[config.mk]
export PLATFORM = asap7
export DESIGN_NAME = m_logmul_antilog_flat
export DESIGN_NICKNAME = d
export VERILOG_FILES = /design/src/rtl/m_logmul_pkg.sv /design/src/rtl/m_logmul_antilog_if.sv /design/src/rtl/m_antilog_shifter.sv /design/src/rtl/m_logmul_antilog.sv /design/src/flat_wrapper.sv
export SDC_FILE = /design/constraint.sdc
export NUM_CORES = 1
export LEC_CHECK = 0
export BUFFER_PORTS_ARGS = -buffer_cell BUFx2_ASAP7_75t_R
export CELL_PAD_IN_SITES_DETAIL_PLACEMENT = 0
export CELL_PAD_IN_SITES_GLOBAL_PLACEMENT = 2
export CORE_AREA = 1.2 1.2 22.9 23.1
export CORNER = TC
export DETAILED_ROUTE_END_ITERATION = 16
export DIE_AREA = 0 0 24.1 24.3
export PLACE_DENSITY_LB_ADDON = 0.1
export SLEW_MARGIN = 30
export SYNTH_ARGS = -nofsm -noshare
export SYNTH_HDL_FRONTEND = slang
export SYNTH_SLANG_ARGS = --single-unit
[constraint.sdc]
# times in ps, capacitances in fF
create_clock -name CLK -period 760 [get_ports CLK]
set_input_delay 38 -clock CLK [delete_from_list [all_inputs] [get_ports CLK]]
set_output_delay 38 -clock CLK [all_outputs]
set_load 3 [all_outputs]
[src/rtl/m_logmul_pkg.sv]
// Shared log-word format constants for the range-mapping and log-multiply stages.
// A log word is {k, f}: integer characteristic k and a 27-bit binary fraction f.
package m_logmul_pkg;
    localparam int wl_L = 32;
    localparam int wl_k = 5;
    localparam int wl_f = wl_L - wl_k;
    localparam int wl_P = 64;
    localparam int wl_T = 8;

    localparam int K_MSB = 31;
    localparam int K_LSB = 27;
    localparam int F_MSB = 26;

    // Shift workspace: 28-bit mantissa shifted by up to 63 places.
    localparam int wl_W = wl_f + 1 + 63;

    typedef logic [wl_L-1:0] log_word_t;
    typedef logic [wl_P-1:0] lin_word_t;
    typedef logic [wl_T-1:0] tag_t;
endpackage

[src/rtl/m_logmul_antilog_if.sv]
// Operand/product handshake bundle for m_logmul_antilog.
// Valid/ready: a word moves on a rising edge where VALID & READY; the sender holds
// its payload stable while VALID is high and READY is low.
interface m_logmul_antilog_if;
    import m_logmul_pkg::*;

    logic      IN_VALID;
    logic      IN_READY;
    log_word_t A;
    log_word_t B;
    logic      A_ZERO;
    logic      B_ZERO;
    tag_t      IN_TAG;
    logic      OUT_VALID;
    logic      OUT_READY;
    lin_word_t P;
    logic      P_ZERO;
    tag_t      OUT_TAG;

    modport master (
        output IN_VALID, A, B, A_ZERO, B_ZERO, IN_TAG, OUT_READY,
        input  IN_READY, OUT_VALID, P, P_ZERO, OUT_TAG
    );

    modport slave (
        input  IN_VALID, A, B, A_ZERO, B_ZERO, IN_TAG, OUT_READY,
        output IN_READY, OUT_VALID, P, P_ZERO, OUT_TAG
    );
endinterface

[src/rtl/m_antilog_shifter.sv]
// Mitchell antilog: 2^(k_sum + f_sum/2^27) ~= {1, f_sum} << k_sum >> 27, truncated.
module m_antilog_shifter
    import m_logmul_pkg::*;
(
    input  logic [wl_k:0]   k_sum,
    input  logic [wl_f-1:0] f_sum,
    output lin_word_t       p
);
    logic [wl_W-1:0] mant;

    assign mant = {{(wl_W-wl_f-1){1'b0}}, 1'b1, f_sum};
    // With k_sum <= 63 the shifted value is below 2^91, so after >>27 it fits 64 bits.
    assign p = wl_P'((mant << k_sum) >> wl_f);
endmodule

[src/rtl/m_logmul_antilog.sv]
// Three-stage log-domain multiplier: register operands, add log words, antilog.
// Whole-pipe stall: every stage advances together when the output slot is free.
module m_logmul_antilog
    import m_logmul_pkg::*;
(
    input logic CLK,
    input logic RST,
    m_logmul_antilog_if.slave bus
);
    logic      v1, v2, v3;
    log_word_t a1, b1;
    logic      az1, bz1;
    tag_t      tag1, tag2, tag3;
    logic [wl_L:0] sum2;
    logic      zero2;
    lin_word_t p3;
    logic      pz3;
    lin_word_t shift_p;
    logic      advance;

    assign advance = ~v3 | bus.OUT_READY;

    m_antilog_shifter u_shifter (
        .k_sum (sum2[wl_L:K_LSB]),
        .f_sum (sum2[F_MSB:0]),
        .p     (shift_p)
    );

    always_ff @(posedge CLK or posedge RST) begin
        if (RST) begin
            v1    <= 1'b0;
            v2    <= 1'b0;
            v3    <= 1'b0;
            a1    <= '0;
            b1    <= '0;
            az1   <= 1'b0;
            bz1   <= 1'b0;
            tag1  <= '0;
            sum2  <= '0;
            zero2 <= 1'b0;
            tag2  <= '0;
            p3    <= '0;
            pz3   <= 1'b0;
            tag3  <= '0;
        end else if (advance) begin
            v1 <= bus.IN_VALID;
            v2 <= v1;
            v3 <= v2;
            // Payload registers only load behind a valid bit so bubbles do not disturb P.
            if (bus.IN_VALID) begin
                a1   <= bus.A;
                b1   <= bus.B;
                az1  <= bus.A_ZERO;
                bz1  <= bus.B_ZERO;
                tag1 <= bus.IN_TAG;
            end
            if (v1) begin
                sum2  <= {1'b0, a1} + {1'b0, b1};
                zero2 <= az1 | bz1;
                tag2  <= tag1;
            end
            if (v2) begin
                p3   <= zero2 ? '0 : shift_p;
                pz3  <= zero2;
                tag3 <= tag2;
            end
        end
    end

    assign bus.IN_READY  = advance;
    assign bus.OUT_VALID = v3;
    assign bus.P         = p3;
    assign bus.P_ZERO    = pz3;
    assign bus.OUT_TAG   = tag3;
endmodule

[src/flat_wrapper.sv]
// flat-port wrapper written by rule: the top's interface ports become plain ports
module m_logmul_antilog_flat import m_logmul_pkg::*;
  (CLK, RST, bus_IN_VALID, bus_A, bus_B, bus_A_ZERO, bus_B_ZERO, bus_IN_TAG, bus_OUT_READY, bus_IN_READY, bus_OUT_VALID, bus_P, bus_P_ZERO, bus_OUT_TAG);
  m_logmul_antilog_if bus_i ();
  input logic CLK;
  input logic RST;
  input wire logic [$bits(bus_i.IN_VALID)-1:0] bus_IN_VALID;
  input wire logic [$bits(bus_i.A)-1:0] bus_A;
  input wire logic [$bits(bus_i.B)-1:0] bus_B;
  input wire logic [$bits(bus_i.A_ZERO)-1:0] bus_A_ZERO;
  input wire logic [$bits(bus_i.B_ZERO)-1:0] bus_B_ZERO;
  input wire logic [$bits(bus_i.IN_TAG)-1:0] bus_IN_TAG;
  input wire logic [$bits(bus_i.OUT_READY)-1:0] bus_OUT_READY;
  output wire logic [$bits(bus_i.IN_READY)-1:0] bus_IN_READY;
  output wire logic [$bits(bus_i.OUT_VALID)-1:0] bus_OUT_VALID;
  output wire logic [$bits(bus_i.P)-1:0] bus_P;
  output wire logic [$bits(bus_i.P_ZERO)-1:0] bus_P_ZERO;
  output wire logic [$bits(bus_i.OUT_TAG)-1:0] bus_OUT_TAG;
  assign bus_i.IN_VALID = bus_IN_VALID;
  assign bus_i.A = bus_A;
  assign bus_i.B = bus_B;
  assign bus_i.A_ZERO = bus_A_ZERO;
  assign bus_i.B_ZERO = bus_B_ZERO;
  assign bus_i.IN_TAG = bus_IN_TAG;
  assign bus_i.OUT_READY = bus_OUT_READY;
  assign bus_IN_READY = bus_i.IN_READY;
  assign bus_OUT_VALID = bus_i.OUT_VALID;
  assign bus_P = bus_i.P;
  assign bus_P_ZERO = bus_i.P_ZERO;
  assign bus_OUT_TAG = bus_i.OUT_TAG;
  m_logmul_antilog u_core (.CLK(CLK), .RST(RST), .bus(bus_i));
endmodule
# --- Word-level counts from Yosys, hierarchy flattened ---
# Index checks and enable logic that the tools add are counted.
classes:
  n_addsub: 1
  bitwise: 3
  shift: 1
  mux: 1
  reduce_logical: 3
ops:
  columns: ["operator", "n"]
  rows:
  - ["28-bit by 6-bit << shifter with 91-bit output", 1]
  - ["64-bit two-way mux", 1]
  - ["32-bit by 32-bit adder with 33-bit output", 1]
  - ["2-bit AND reduction", 3]
  - ["1-bit OR", 2]
  - ["1-bit NOT", 1]
totals:
  word_cells: 23
  out_inout_bits: 75
  input_bits: 78
  register_bits: 192

# --- Depth between registers and ports, before layout ---
# Gate-level depths: netlist of the first run.
logic_depth:
  ltp_word: 3
  mapped_depth: 9
  depth_no_buf: 9

# --- Modules after synthesis ---
# Synthesis of the first run repeated with hierarchy kept, for this count alone.
hier_totals:
  cells_unflattened: 1450
  hier_area_um2: 195.766
modules_own_cells:
  columns: ["module", "seq_area_each_um2", "instances", "area_per_inst_um2", "cells_each"]
  rows:
  - ["m_logmul_antilog", 72.783, 1, 155.612, 1067]
  - ["m_antilog_shifter", 0.000, 1, 40.153, 383]

# --- Worst setup path after synthesis of the first run ---
# No wires, ideal clock.
synth_timing:
  path_kind: "flip-flop to flip-flop"
  startpoint: "register u_core.b1[0]"
  endpoint: "register u_core.sum2[24]"
  period_less_slack_ps: 371.2
  setup_ps: 24.2
  path_buffers: 0
  arrival_time_ps: 346.9
  required_time_ps: 735.8
  stages_incl_launch_ff: 10
  slack_ps: 388.8
  cell_sequence: "DFFASRHQNx1 -> NOR2x1 -> FAx1 -> MAJx2 -> MAJx2 -> OA21x2 -> OA221x2 -> OAI21x1 -> OR4x1 -> AND5x1"
synth_between:
  elab_chain_cells: 1
synth_rtl:
  columns: ["element", "line", "rtl"]
  rows:
  - ["from (decl)", "m_logmul_antilog.sv:11", "log_word_t a1, b1;"]
  - ["from (signal assigned)", "m_logmul_antilog.sv:52", "b1 <= bus.B;"]
  - ["32-bit by 32-bit adder with 33-bit output", "m_logmul_antilog.sv:58", "sum2 <= {1'b0, a1} + {1'b0, b1};"]
  - ["to (signal assigned)", "m_logmul_antilog.sv:58", null]
  - ["to (decl)", "m_logmul_antilog.sv:14", "logic [wl_L:0] sum2;"]
# Every way passes these cells.
# A chain may end at the register's enable or synchronous reset.

# --- Final worst setup path of the first run ---
layout_timing:
  startpoint: "register u_core.sum2[31]"
  endpoint: "register u_core.p3[24] (netlist: u_core.bus.P[24])"
layout_between:
  elab_chain_cells: 2
layout_rtl:
  columns: ["element", "line", "rtl"]
  rows:
  - ["28-bit by 6-bit << shifter with 91-bit output", "m_antilog_shifter.sv:13", "assign p = wl_P'((mant << k_sum) >> wl_f);"]
  - ["64-bit two-way mux", "m_logmul_antilog.sv:63", "p3 <= zero2 ? '0 : shift_p;"]
  - ["to (signal assigned)", "m_logmul_antilog.sv:63", null]
  - ["to (decl)", "m_logmul_antilog.sv:16", "lin_word_t p3;"]
# Every way passes these cells.

==> results of run 1 <==
==> cell usage after synthesis, types with 10 or more instances <==
cell type	n	area, um^2
BUFx2	72	5.25
DFFASRHQNx1	192	72.8
AOI21x1	22	2.57
OA21x2	168	17.1
AO22x1	10	1.31
AO21x1	73	6.39
XNOR2x2	18	2.89
OR3x1	49	4.29
OR2x2	43	3.76
NAND2x1	153	13.4
AO32x1	33	3.85
OA211x2	71	8.28
OAI21x1	21	2.45
MAJx2	24	3.15
AND2x2	53	4.64
XOR2x2	33	5.29
NOR2x1	21	1.84
AND3x1	27	2.36
INVx1	122	5.34
OR4x1	11	1.12
OAI22x1	14	2.04
AND4x1	13	1.33
AO221x1	23	3.35
==> per-stage QoR <==
| stage | utilization | hold WS [ps] | std cells |
|---|---|---|---|
| after floorplan | - | 48.7 | 1522 |
| after global placement | 0.438 | 57.9 | 1768 |
| after detailed placement | 0.438 | 58.4 | 1770 |
| after CTS | 0.479 | 3.41 | 1952 |
| after global routing | 0.483 | 2.59 | 1961 |
| final | 0.483 | 10.2 | 1961 |
==> repair_timing <==
action / CTS / global route
gates resized for setup: 0 / 0
hold endpoints to repair: 120 / 3
hold buffers: 150 / 1
==> worst max-delay path by stage <==
stage                            end  slack [ps]  depth (start not counted)
global route              u_core.az1         315                          6
CTS                 u_core.bus.P[20]         316                          8
global placement    u_core.bus.P[44]         326                          8
finish              u_core.bus.P[24]         335                          6
detailed placement  u_core.bus.P[20]         321                          8
floorplan               u_core.a1[0]         197                          1
==> flip-flops by register name, summed over array words and instances (netlist names) <==
| register | cells |
|---|---|
| u_core.bz1 | 1 |
| u_core.v2 | 1 |
| u_core.tag1 | 8 |
| u_core.bus.OUT_TAG | 8 |
| u_core.v1 | 1 |
| u_core.tag2 | 8 |
| u_core.bus.P_ZERO | 1 |
| u_core.sum2 | 33 |
| u_core.a1 | 32 |
| u_core.b1 | 32 |
| u_core.zero2 | 1 |
| u_core.az1 | 1 |
| u_core.bus.OUT_VALID | 1 |
| u_core.bus.P | 64 |
==> logic make-up (layout without fill, tap and decap cells) <==
group / count (synthesis) / in the layout
xor gates and xnor gates: 54 / 54
buffers and inverters: 207 / 486
DFF: 192 / 192
adders and majority gates: 25 / 25
and+or+nand+nor: 377 / 377
other: 1 / 192
AOI/OAI and AO/OA: 475 / 475
==> critical path, stage by stage, from the launching register on <==
cell and delay [ps]:
DFFASRHQNx1 108, INVx1 123, AND3x1 58, AND3x1 39, AO221x1 32, AO21x1 17
OA21x2 22
==> final cells by class <==
| type | count | area [um^2] |
|---|---|---|
| well taps | 160 | 4.67 |
| fillers | 2564 | 242 |
| repair buffers | 331 | 25.9 |
| clock buffers | 19 | 5.58 |
| flip-flops and latches | 192 | 72.8 |
| tie cells | 192 | 8.40 |
| inverters | 123 | 5.45 |
| multi-input cells | 931 | 101 |
| clock inverters | 13 | 2.65 |
==> per-layer routing <==
metal | vias to the layer above | share of wire | GRT usage
M7 | - | 0 | 0
M6 | 0 | 0 | 0
M5 | 0 | 0.035 | 0.0268
M4 | 123 | 0.059 | 0.0256
M3 | 630 | 0.50 | 0.193
M2 | 8021 | 0.41 | 0.219
M1 | 5411 | - | -
==> where the power goes <==
part | leakage (uW) | switching (uW) | total (uW) | internal [uW]
sequential | 0.0338 | 90.2 | 489 | 399
combinational | 0.115 | 603 | 1160 | 553
clock | 0.0106 | 137 | 304 | 167
total | 0.160 | 830 | 1950 | 1120
==> out/qor.txt, run 1 <==
status = completed
Hold Violations, Final = 0
Worst-Skew Late Latency = 85 ps
LEAKAGE = 0.160 uW
Die Y = 24.3 um
placed cell areas = 205 um^2
row count = 80
core footprint = 468 um^2
final-report max-slew violation count = 0
Die Width = 24.1 um
largest net degree at the start of global routing = 101
drt pass-1 iters = 4
Clock Pin Slew Worst Setup and Hold Paths = 14 ps
Total Power = 1950 uW
Hold Path Origin = bus_B[0]
Root Buffer = BUFx8
worst hold-check path type = in -> reg
Final Routed Wirelength = 4610 um
IO buf count = 152
DP Worst Slack = 321 ps
Relative slew margins = 0.336
critical path data required time = 824 ps
routed wl M4 = 270 um
combinational family with the most area after synthesis = compound AO/OA/AOI/OAI gates
Hold Path Depth = 4
async set-reset flop share out of synthesis = 1.00
Yosys reg bits = 192
start point of the critical path = u_core.sum2[31]
routability cong. = 0.573
most common cell after layout, fill and taps aside = BUFx2
post-DP HPWL = 3520 um
crit path kind = reg -> reg
CP endpoint kind = register
syn avg cell area = 0.139 um^2
post-synthesis adder-cell area fraction = 0.0181
Initial Util = 0.397
Die ar. = 586 um^2
Final #Nets = 1867
Setup Buffers After CTS = 0
Max Cap Viol = 0
worst vdd ir = 4.31 mV
dominant synthesized flop cell = DFFASRHQNx1
crit path time final = 425 ps
WP data arrival = 489 ps
Mapped Area = 186 um^2
Reg-to-Reg Start = u_core.sum2[31]
initial drt markers = 282
wire length on M3 = 2300 um
warnings from Yosys = 1
Hold Path Sink = u_core.b1[0]
Max Fclk = 2350 MHz
Final Cell Area = 226 um^2
number of global-route vias before repair = 12693
GRT Residual Overflow = 0
Yosys cell types = 45
vias per cell = 7.23
R2R depth = 6
most frequent cells in the layout = BUFx2, DFFASRHQNx1, TIEHIx1
Sink Count = 192
setup TNS = 0 ps
CTS tree = done
via count = 14185
drt wl/cell = 2.35 um
simple-gate portion of the synthesized area = 0.181
Total Routing Usage GR = 0.0949
H-tree Lvls = 4
Compound-Gate Fraction of Synth Area = 0.296
R2R Path End = u_core.bus.P[24]
layout cell share with drive strength beyond 1 = 0.446
# diodes = 0
post-synthesis sequential area ratio = 0.392
xor/xnor share of the synthesized area = 0.0469
io pins = 153
Critical Path Source Type = register
Reg2Reg Setup Slack = 335 ps
drt drc = 0
Synth Instances = 1331
worst slew pin tran = 212 ps
CTS Buf Count = 17
Layout area overhead = 21.8%
final worst-path cycle share = 0.559
RSZ-0062 raised after global routing = false
Finish-stage setup viols = 0
CTS max path bufs = 2
first-pass GRT wire length = 7040 um
crit-path max FO = 30
Post-Route Skew = 8.76 ps
setup ws final = 335 ps
DRT antenna net count = 0
Pwr per Cell Area = 8620 nW/um^2
M2 wire length = 1870 um
(Power assumes the default switching activity.)
==> run 2, diff against run 1 <==
==> constraint.sdc (replaced) <==
# times in ps, capacitances in fF
create_clock -name CLK -period 430 [get_ports CLK]
set_input_delay 21.5 -clock CLK [delete_from_list [all_inputs] [get_ports CLK]]
set_output_delay 21.5 -clock CLK [all_outputs]
set_load 3 [all_outputs]
==> out/qor.txt, run 2 (synthesis results as in run 1) <==
Critical Path Most Common Cell = MAJx2
Reg area = 72.8 um^2 (unchanged)
Initial Util = 0.397 (unchanged)
worst slew pin tran = 169 ps (-43.6 ps)
post-DP HPWL = 3520 um (-0.16%)
Setup Buffers After CTS = 0 (unchanged)
Final Routed Wirelength = 4730 um (+2.6%)
Die Width = 24.1 um (unchanged)
Finish-stage setup viols = 0 (unchanged)
worst vdd ir = 6.14 mV (+42%)
Critical Path Source Type = register
drt drc = 0 (unchanged)
worst hold-check path type = in -> reg
layout filler cell count = 2580 (+0.62%)
crit path kind = reg -> reg
core footprint = 468 um^2 (unchanged)
CTS max path bufs = 2 (unchanged)
setup TNS = 0 ps (unchanged)
Sink Count = 192 (unchanged)
R2R depth = 9 (+3)
first-pass GRT wire length = 7270 um (+3.2%)
drt wl/cell = 2.32 um (-1.4%)
status = completed
via count = 14644 (+3.2%)
# diodes = 0 (unchanged)
Die ar. = 586 um^2 (unchanged)
crit-path max FO = 4 (-87%)
Max Cap Viol = 0 (unchanged)
critical path data required time = 490 ps (-334 ps)
multi-input logic area = 101 um^2 (unchanged)
vias per cell = 7.17 (-0.86%)
layout cell share with drive strength beyond 1 = 0.470 (+0.0238)
max reg flops = 64 (unchanged)
CP endpoint kind = register
H-tree Lvls = 4 (unchanged)
Pwr per Cell Area = 15100 nW/um^2 (+75%)
Layout area overhead = 25.0%
highest cell delay on the worst timing path = 73 ps (-50 ps)
Total Routing Usage GR = 0.0978 (+0.00285)
worst path cell trace = NOR2x1 > FAx1 > MAJx2 > MAJx2 > OA21x2 > OA221x2 > OAI21x1 > OR4x1 > AND5x1
GRT Residual Overflow = 0 (unchanged)
CTS Buf Count = 17 (unchanged)
Final #Nets = 1948 (+4.3%)
most frequent cells in the layout = BUFx2, DFFASRHQNx1, TIEHIx1
Hold Path Depth = 5 (+1)
row count = 80 (unchanged)
LEAKAGE = 0.166 uW (+4.3%)
Final Cell Area = 232 um^2 (+2.6%)
final-report max-slew violation count = 0 (unchanged)
RSZ-0062 raised after global routing = false
largest net degree at the start of global routing = 92 (-8.9%)
number of global-route vias before repair = 13220 (+4.2%)
Die Y = 24.3 um (unchanged)
Post-Route Skew = 8.17 ps (-0.589 ps)
Worst-Skew Late Latency = 84 ps (about the same)
Crit-path slowest cell = DFFASRHQNx1
routability cong. = 0.580 (+1.2%)
crit path time final = 395 ps (-29.3 ps)
final worst-path cycle share = 0.920 (+0.361)
most common cell after layout, fill and taps aside = BUFx2
io pins = 153 (unchanged)
cts repair resizes = 0 (unchanged)
Clock Pin Slew Worst Setup and Hold Paths = 17 ps (+2 ps)
Relative slew margins = 0.473 (+0.136)
Hold Violations, Final = 0 (unchanged)
IO buf count = 152 (unchanged)
placed cell areas = 206 um^2 (+0.65%)
drt pass-1 iters = 4 (unchanged)
Root Buffer = BUFx8
DRT antenna net count = 0 (unchanged)
Max Fclk = 2530 MHz (+7.4%)
initial drt markers = 371 (+32%)
CTS tree = done
WP data arrival = 455 ps (-34 ps)
==> run 2: per-stage QoR <==
stage	util	hold slack [ps]	cells	setup WS, ps	power, uW
3_3_place_gp	0.441	48.6	1779	41.2	2890
2_1_floorplan	-	32.2	1522	58.8	2570
5_1_grt	0.496	2.75	2042	23.9	3630
3_5_place_dp	0.441	48.7	1779	40.5	2890
4_1_cts	0.494	1.07	2038	29.4	3500
6_report	0.496	10.6	2042	34.6	3490
==> run 2: layer usage <==
metal  vias up  wire (um)  global-route usage
M5           0        157              0.0260
M6           0          0                   0
M3         704       2370               0.201
M1        5573          -                   -
M4         123        316              0.0253
M2        8244       1890               0.225
M7           -          0                   0
==> run 2: what timing repair did <==
item | 4_1_cts | 5_1_grt
setup endpoints to repair | 0 | 0
hold buffers | 227 | 2
hold endpoints to repair | 166 | 5
==> run 2: path summary, 6_finish.rpt <==
check | slack (ps) | start | end
min in group asynchronous | 12 | RST | u_core.sum2[4]
worst min-delay path | 11 | bus_B[18] | u_core.b1[18]
max in group asynchronous | 239 | RST | u_core.bus.OUT_TAG[0]
worst max-delay path | 35 | u_core.b1[0] | u_core.sum2[24]
worst min register to register | 57 | u_core.bus.P[1] | u_core.bus.P[1]
worst max register to register | 35 | u_core.b1[0] | u_core.sum2[24]
==> run 2: cell type report <==
| cell class | count | share of cell area |
|---|---|---|
| Multi-Input combinational cell | 931 | 0.434 |
| Sequential cell | 192 | 0.314 |
| Timing Repair Buffer | 412 | 0.138 |
| Tie cell | 192 | 0.0362 |
| Clock buffer | 20 | 0.0248 |
| Inverter | 123 | 0.0236 |
| Tap cell | 160 | 0.0201 |
| Clock inverter | 12 | 0.00949 |
==> run 2: worst max-delay path, delay by kind of cell (launching register included) <==
kind,cells,cell delay (ps)
adders and majority gates,3,99
AOI/OAI and AO/OA,3,107
DFF,1,73
and+or+nand+nor,3,90
==> run 2: power by group <==
group	switching, uW	internal [uW]
combinational	1070	1010
clock	243	303
sequential	158	705
total	1470	2020
==> run 3, diff against run 2 <==
--- a/config.mk
+++ b/config.mk
@@ -8,10 +8,11 @@
 export BUFFER_PORTS_ARGS = -buffer_cell BUFx2_ASAP7_75t_R
 export CELL_PAD_IN_SITES_DETAIL_PLACEMENT = 0
 export CELL_PAD_IN_SITES_GLOBAL_PLACEMENT = 2
-export CORE_AREA = 1.2 1.2 22.9 23.1
+export CORE_AREA = 1 1 22.7 22.9
 export CORNER = TC
+export CTS_BUF_LIST = BUFx4_ASAP7_75t_R BUFx8_ASAP7_75t_R BUFx16f_ASAP7_75t_R
 export DETAILED_ROUTE_END_ITERATION = 16
-export DIE_AREA = 0 0 24.1 24.3
+export DIE_AREA = 0 0 23.7 23.9
 export PLACE_DENSITY_LB_ADDON = 0.1
 export SLEW_MARGIN = 30
 export SYNTH_ARGS = -nofsm -noshare
==> out/qor.txt, run 3 (synthesis results as in run 1) <==
status = completed
R2R Path End = u_core.sum2[24]
max reg flops = 64 (unchanged)
Worst-Skew Late Latency = 88 ps (+3 ps)
worst vdd ir = 6.41 mV (+4.3%)
Setup Buffers After CTS = 0 (unchanged)
CTS tree = done
Die Y = 23.9 um (-1.6%)
Pwr per Cell Area = 15000 nW/um^2 (-0.51%)
DP Worst Slack = 40.2 ps (-0.236 ps)
initial drt markers = 300 (-19%)
first-pass GRT wire length = 7120 um (-2.1%)
drt wl/cell = 2.24 um (-3.2%)
crit path time final = 398 ps (+3.01 ps)
final worst-path cycle share = 0.927 (+0.00700)
Clock Pin Slew Worst Setup and Hold Paths = 17 ps (about the same)
Critical Path Source Type = register
H-tree Lvls = 4 (unchanged)
crit path kind = reg -> reg
number of global-route vias before repair = 13439 (+1.7%)
DRT antenna net count = 0 (unchanged)
most common cell after layout, fill and taps aside = BUFx2
drt pass-1 iters = 4 (unchanged)
largest net degree at the start of global routing = 67 (-27%)
final core utilization = 0.494 (-0.00165)
Hold Violations, Final = 0 (unchanged)
CTS max path bufs = 2 (unchanged)
worst hold-check path type = in -> reg
IO buf count = 152 (unchanged)
GRT Residual Overflow = 0 (unchanged)
CTS Buf Count = 17 (unchanged)
Root Buffer = BUFx8
start point of the critical path = u_core.b1[0]
WP data arrival = 458 ps (+3 ps)
Finish-stage setup viols = 0 (unchanged)
Hold Path Origin = bus_IN_TAG[7]
# diodes = 0 (unchanged)
Layout area overhead = 24.6%
CP endpoint kind = register
cts repair resizes = 0 (unchanged)
setup TNS = 0 ps (unchanged)
Die ar. = 566 um^2 (-3.3%)
layout cell share with drive strength beyond 1 = 0.471 (+0.00112)
io pins = 153 (unchanged)
critical path data required time = 490 ps (about the same)
vias per cell = 7.09 (-1.2%)
Post-CTS Hold Buffers = 233 (+2.6%)
via count = 14496 (-1.0%)
Reg2Reg Setup Slack = 32 ps (-3 ps)
Initial Util = 0.397 (unchanged)
Max Fclk = 2510 MHz (-0.76%)
R2R depth = 9 (unchanged)
drt drc = 0 (unchanged)
LEAKAGE = 0.164 uW (-1.3%)
row count = 80 (unchanged)
post-DP HPWL = 3480 um (-1.1%)
Reg-to-Reg Start = u_core.b1[0]
Relative slew margins = 0.397 (-0.0755)
crit-path max FO = 4 (unchanged)
Critical Path Sink = u_core.sum2[24]
Final #Nets = 1952 (+0.21%)
core footprint = 468 um^2 (unchanged)
Max Cap Viol = 0 (unchanged)
final-report max-slew violation count = 0 (unchanged)
setup ws final = 31.6 ps (-3.01 ps)
layout filler cell count = 2611 (+1.2%)
Die Width = 23.7 um (-1.7%)
Sink Count = 192 (unchanged)
routability cong. = 0.584 (+0.67%)
worst slew pin tran = 193 ps (+24.2 ps)
Final Routed Wirelength = 4590 um (-3.0%)
Total Routing Usage GR = 0.0992 (+0.00147)
most frequent cells in the layout = BUFx2, DFFASRHQNx1, TIEHIx1
RSZ-0062 raised after global routing = false
Post-Route Skew = 12.1 ps (+3.95 ps)
==> run 3: cell types whose count changed in the layout (fill, tap and decap cells not counted), moves of 2 or more <==
cell | before | now
INVx2 | 0 | 2
CKINVDCx5p33 | 2 | 5
BUFx24 | 3 | 0
INVx3 | 1 | 3
BUFx6f | 8 | 6
BUFx2 | 382 | 387
==> run 3: where the power goes <==
| part | switching, uW | total (uW) | leakage (uW) | internal (uW) |
|---|---|---|---|---|
| logic | 1070 | 2080 | 0.120 | 1010 |
| registers | 157 | 861 | 0.0338 | 704 |
| clock network | 241 | 526 | 0.0103 | 284 |
| total | 1460 | 3460 | 0.164 | 2000 |
==> run 3: area by class of cell <==
type | instances | area, um^2 | share of cell area
timing repair buffer | 416 | 31.3 | 0.136
tap | 160 | 4.67 | 0.0202
inverter | 123 | 5.47 | 0.0237
clock inverter | 15 | 2.55 | 0.0110
tie | 192 | 8.40 | 0.0363
sequential | 192 | 72.8 | 0.315
clock buffer | 17 | 5.31 | 0.0230
multi-input combinational | 931 | 101 | 0.435
==> run 3: worst min path at each step <==
| stage | slack (ps) | cells past startpoint | end |
|---|---|---|---|
| global route | 0.9 | 5 | u_core.tag1[1] |
| floorplan | 32 | 1 | u_core.a1[0] |
| detailed placement | 49 | 2 | u_core.b1[21] |
| finish | 7 | 5 | u_core.tag1[7] |
| CTS | 0.4 | 5 | u_core.a1[7] |
| global placement | 49 | 2 | u_core.a1[15] |
==> run 3: through the flow <==
step | std cells | power, uW | hold slack (ps) | instance area, um^2
after detailed placement | 1779 | 2880 | 48.7 | 206
after CTS | 2044 | 3480 | 0.447 | 231
final | 2046 | 3460 | 7.10 | 231
after floorplan | 1522 | 2570 | 32.2 | 194
after global routing | 2046 | 3600 | 0.882 | 231
after global placement | 1779 | 2880 | 48.6 | 206
==> run 3: routing by layer <==
layer  part of all wire  up-vias  GRT usage  wire, um
M6                    0        0          0         0
M5                0.029        2     0.0245       134
M4                0.053      105     0.0254       244
M1                    -     5582          -         -
M2                 0.41     8238      0.224      1870
M3                 0.51      569      0.209      2340
M7                    0        -          0         0
==> run 3: critical path: stages, from the launching register on <==
cell and delay (ps):
DFFASRHQNx1 74, NOR2x1 27, FAx1 33, MAJx2 37, MAJx2 30, OA21x2 31, OA221x2 46, OAI21x1 29
OR4x1 24, AND5x1 39
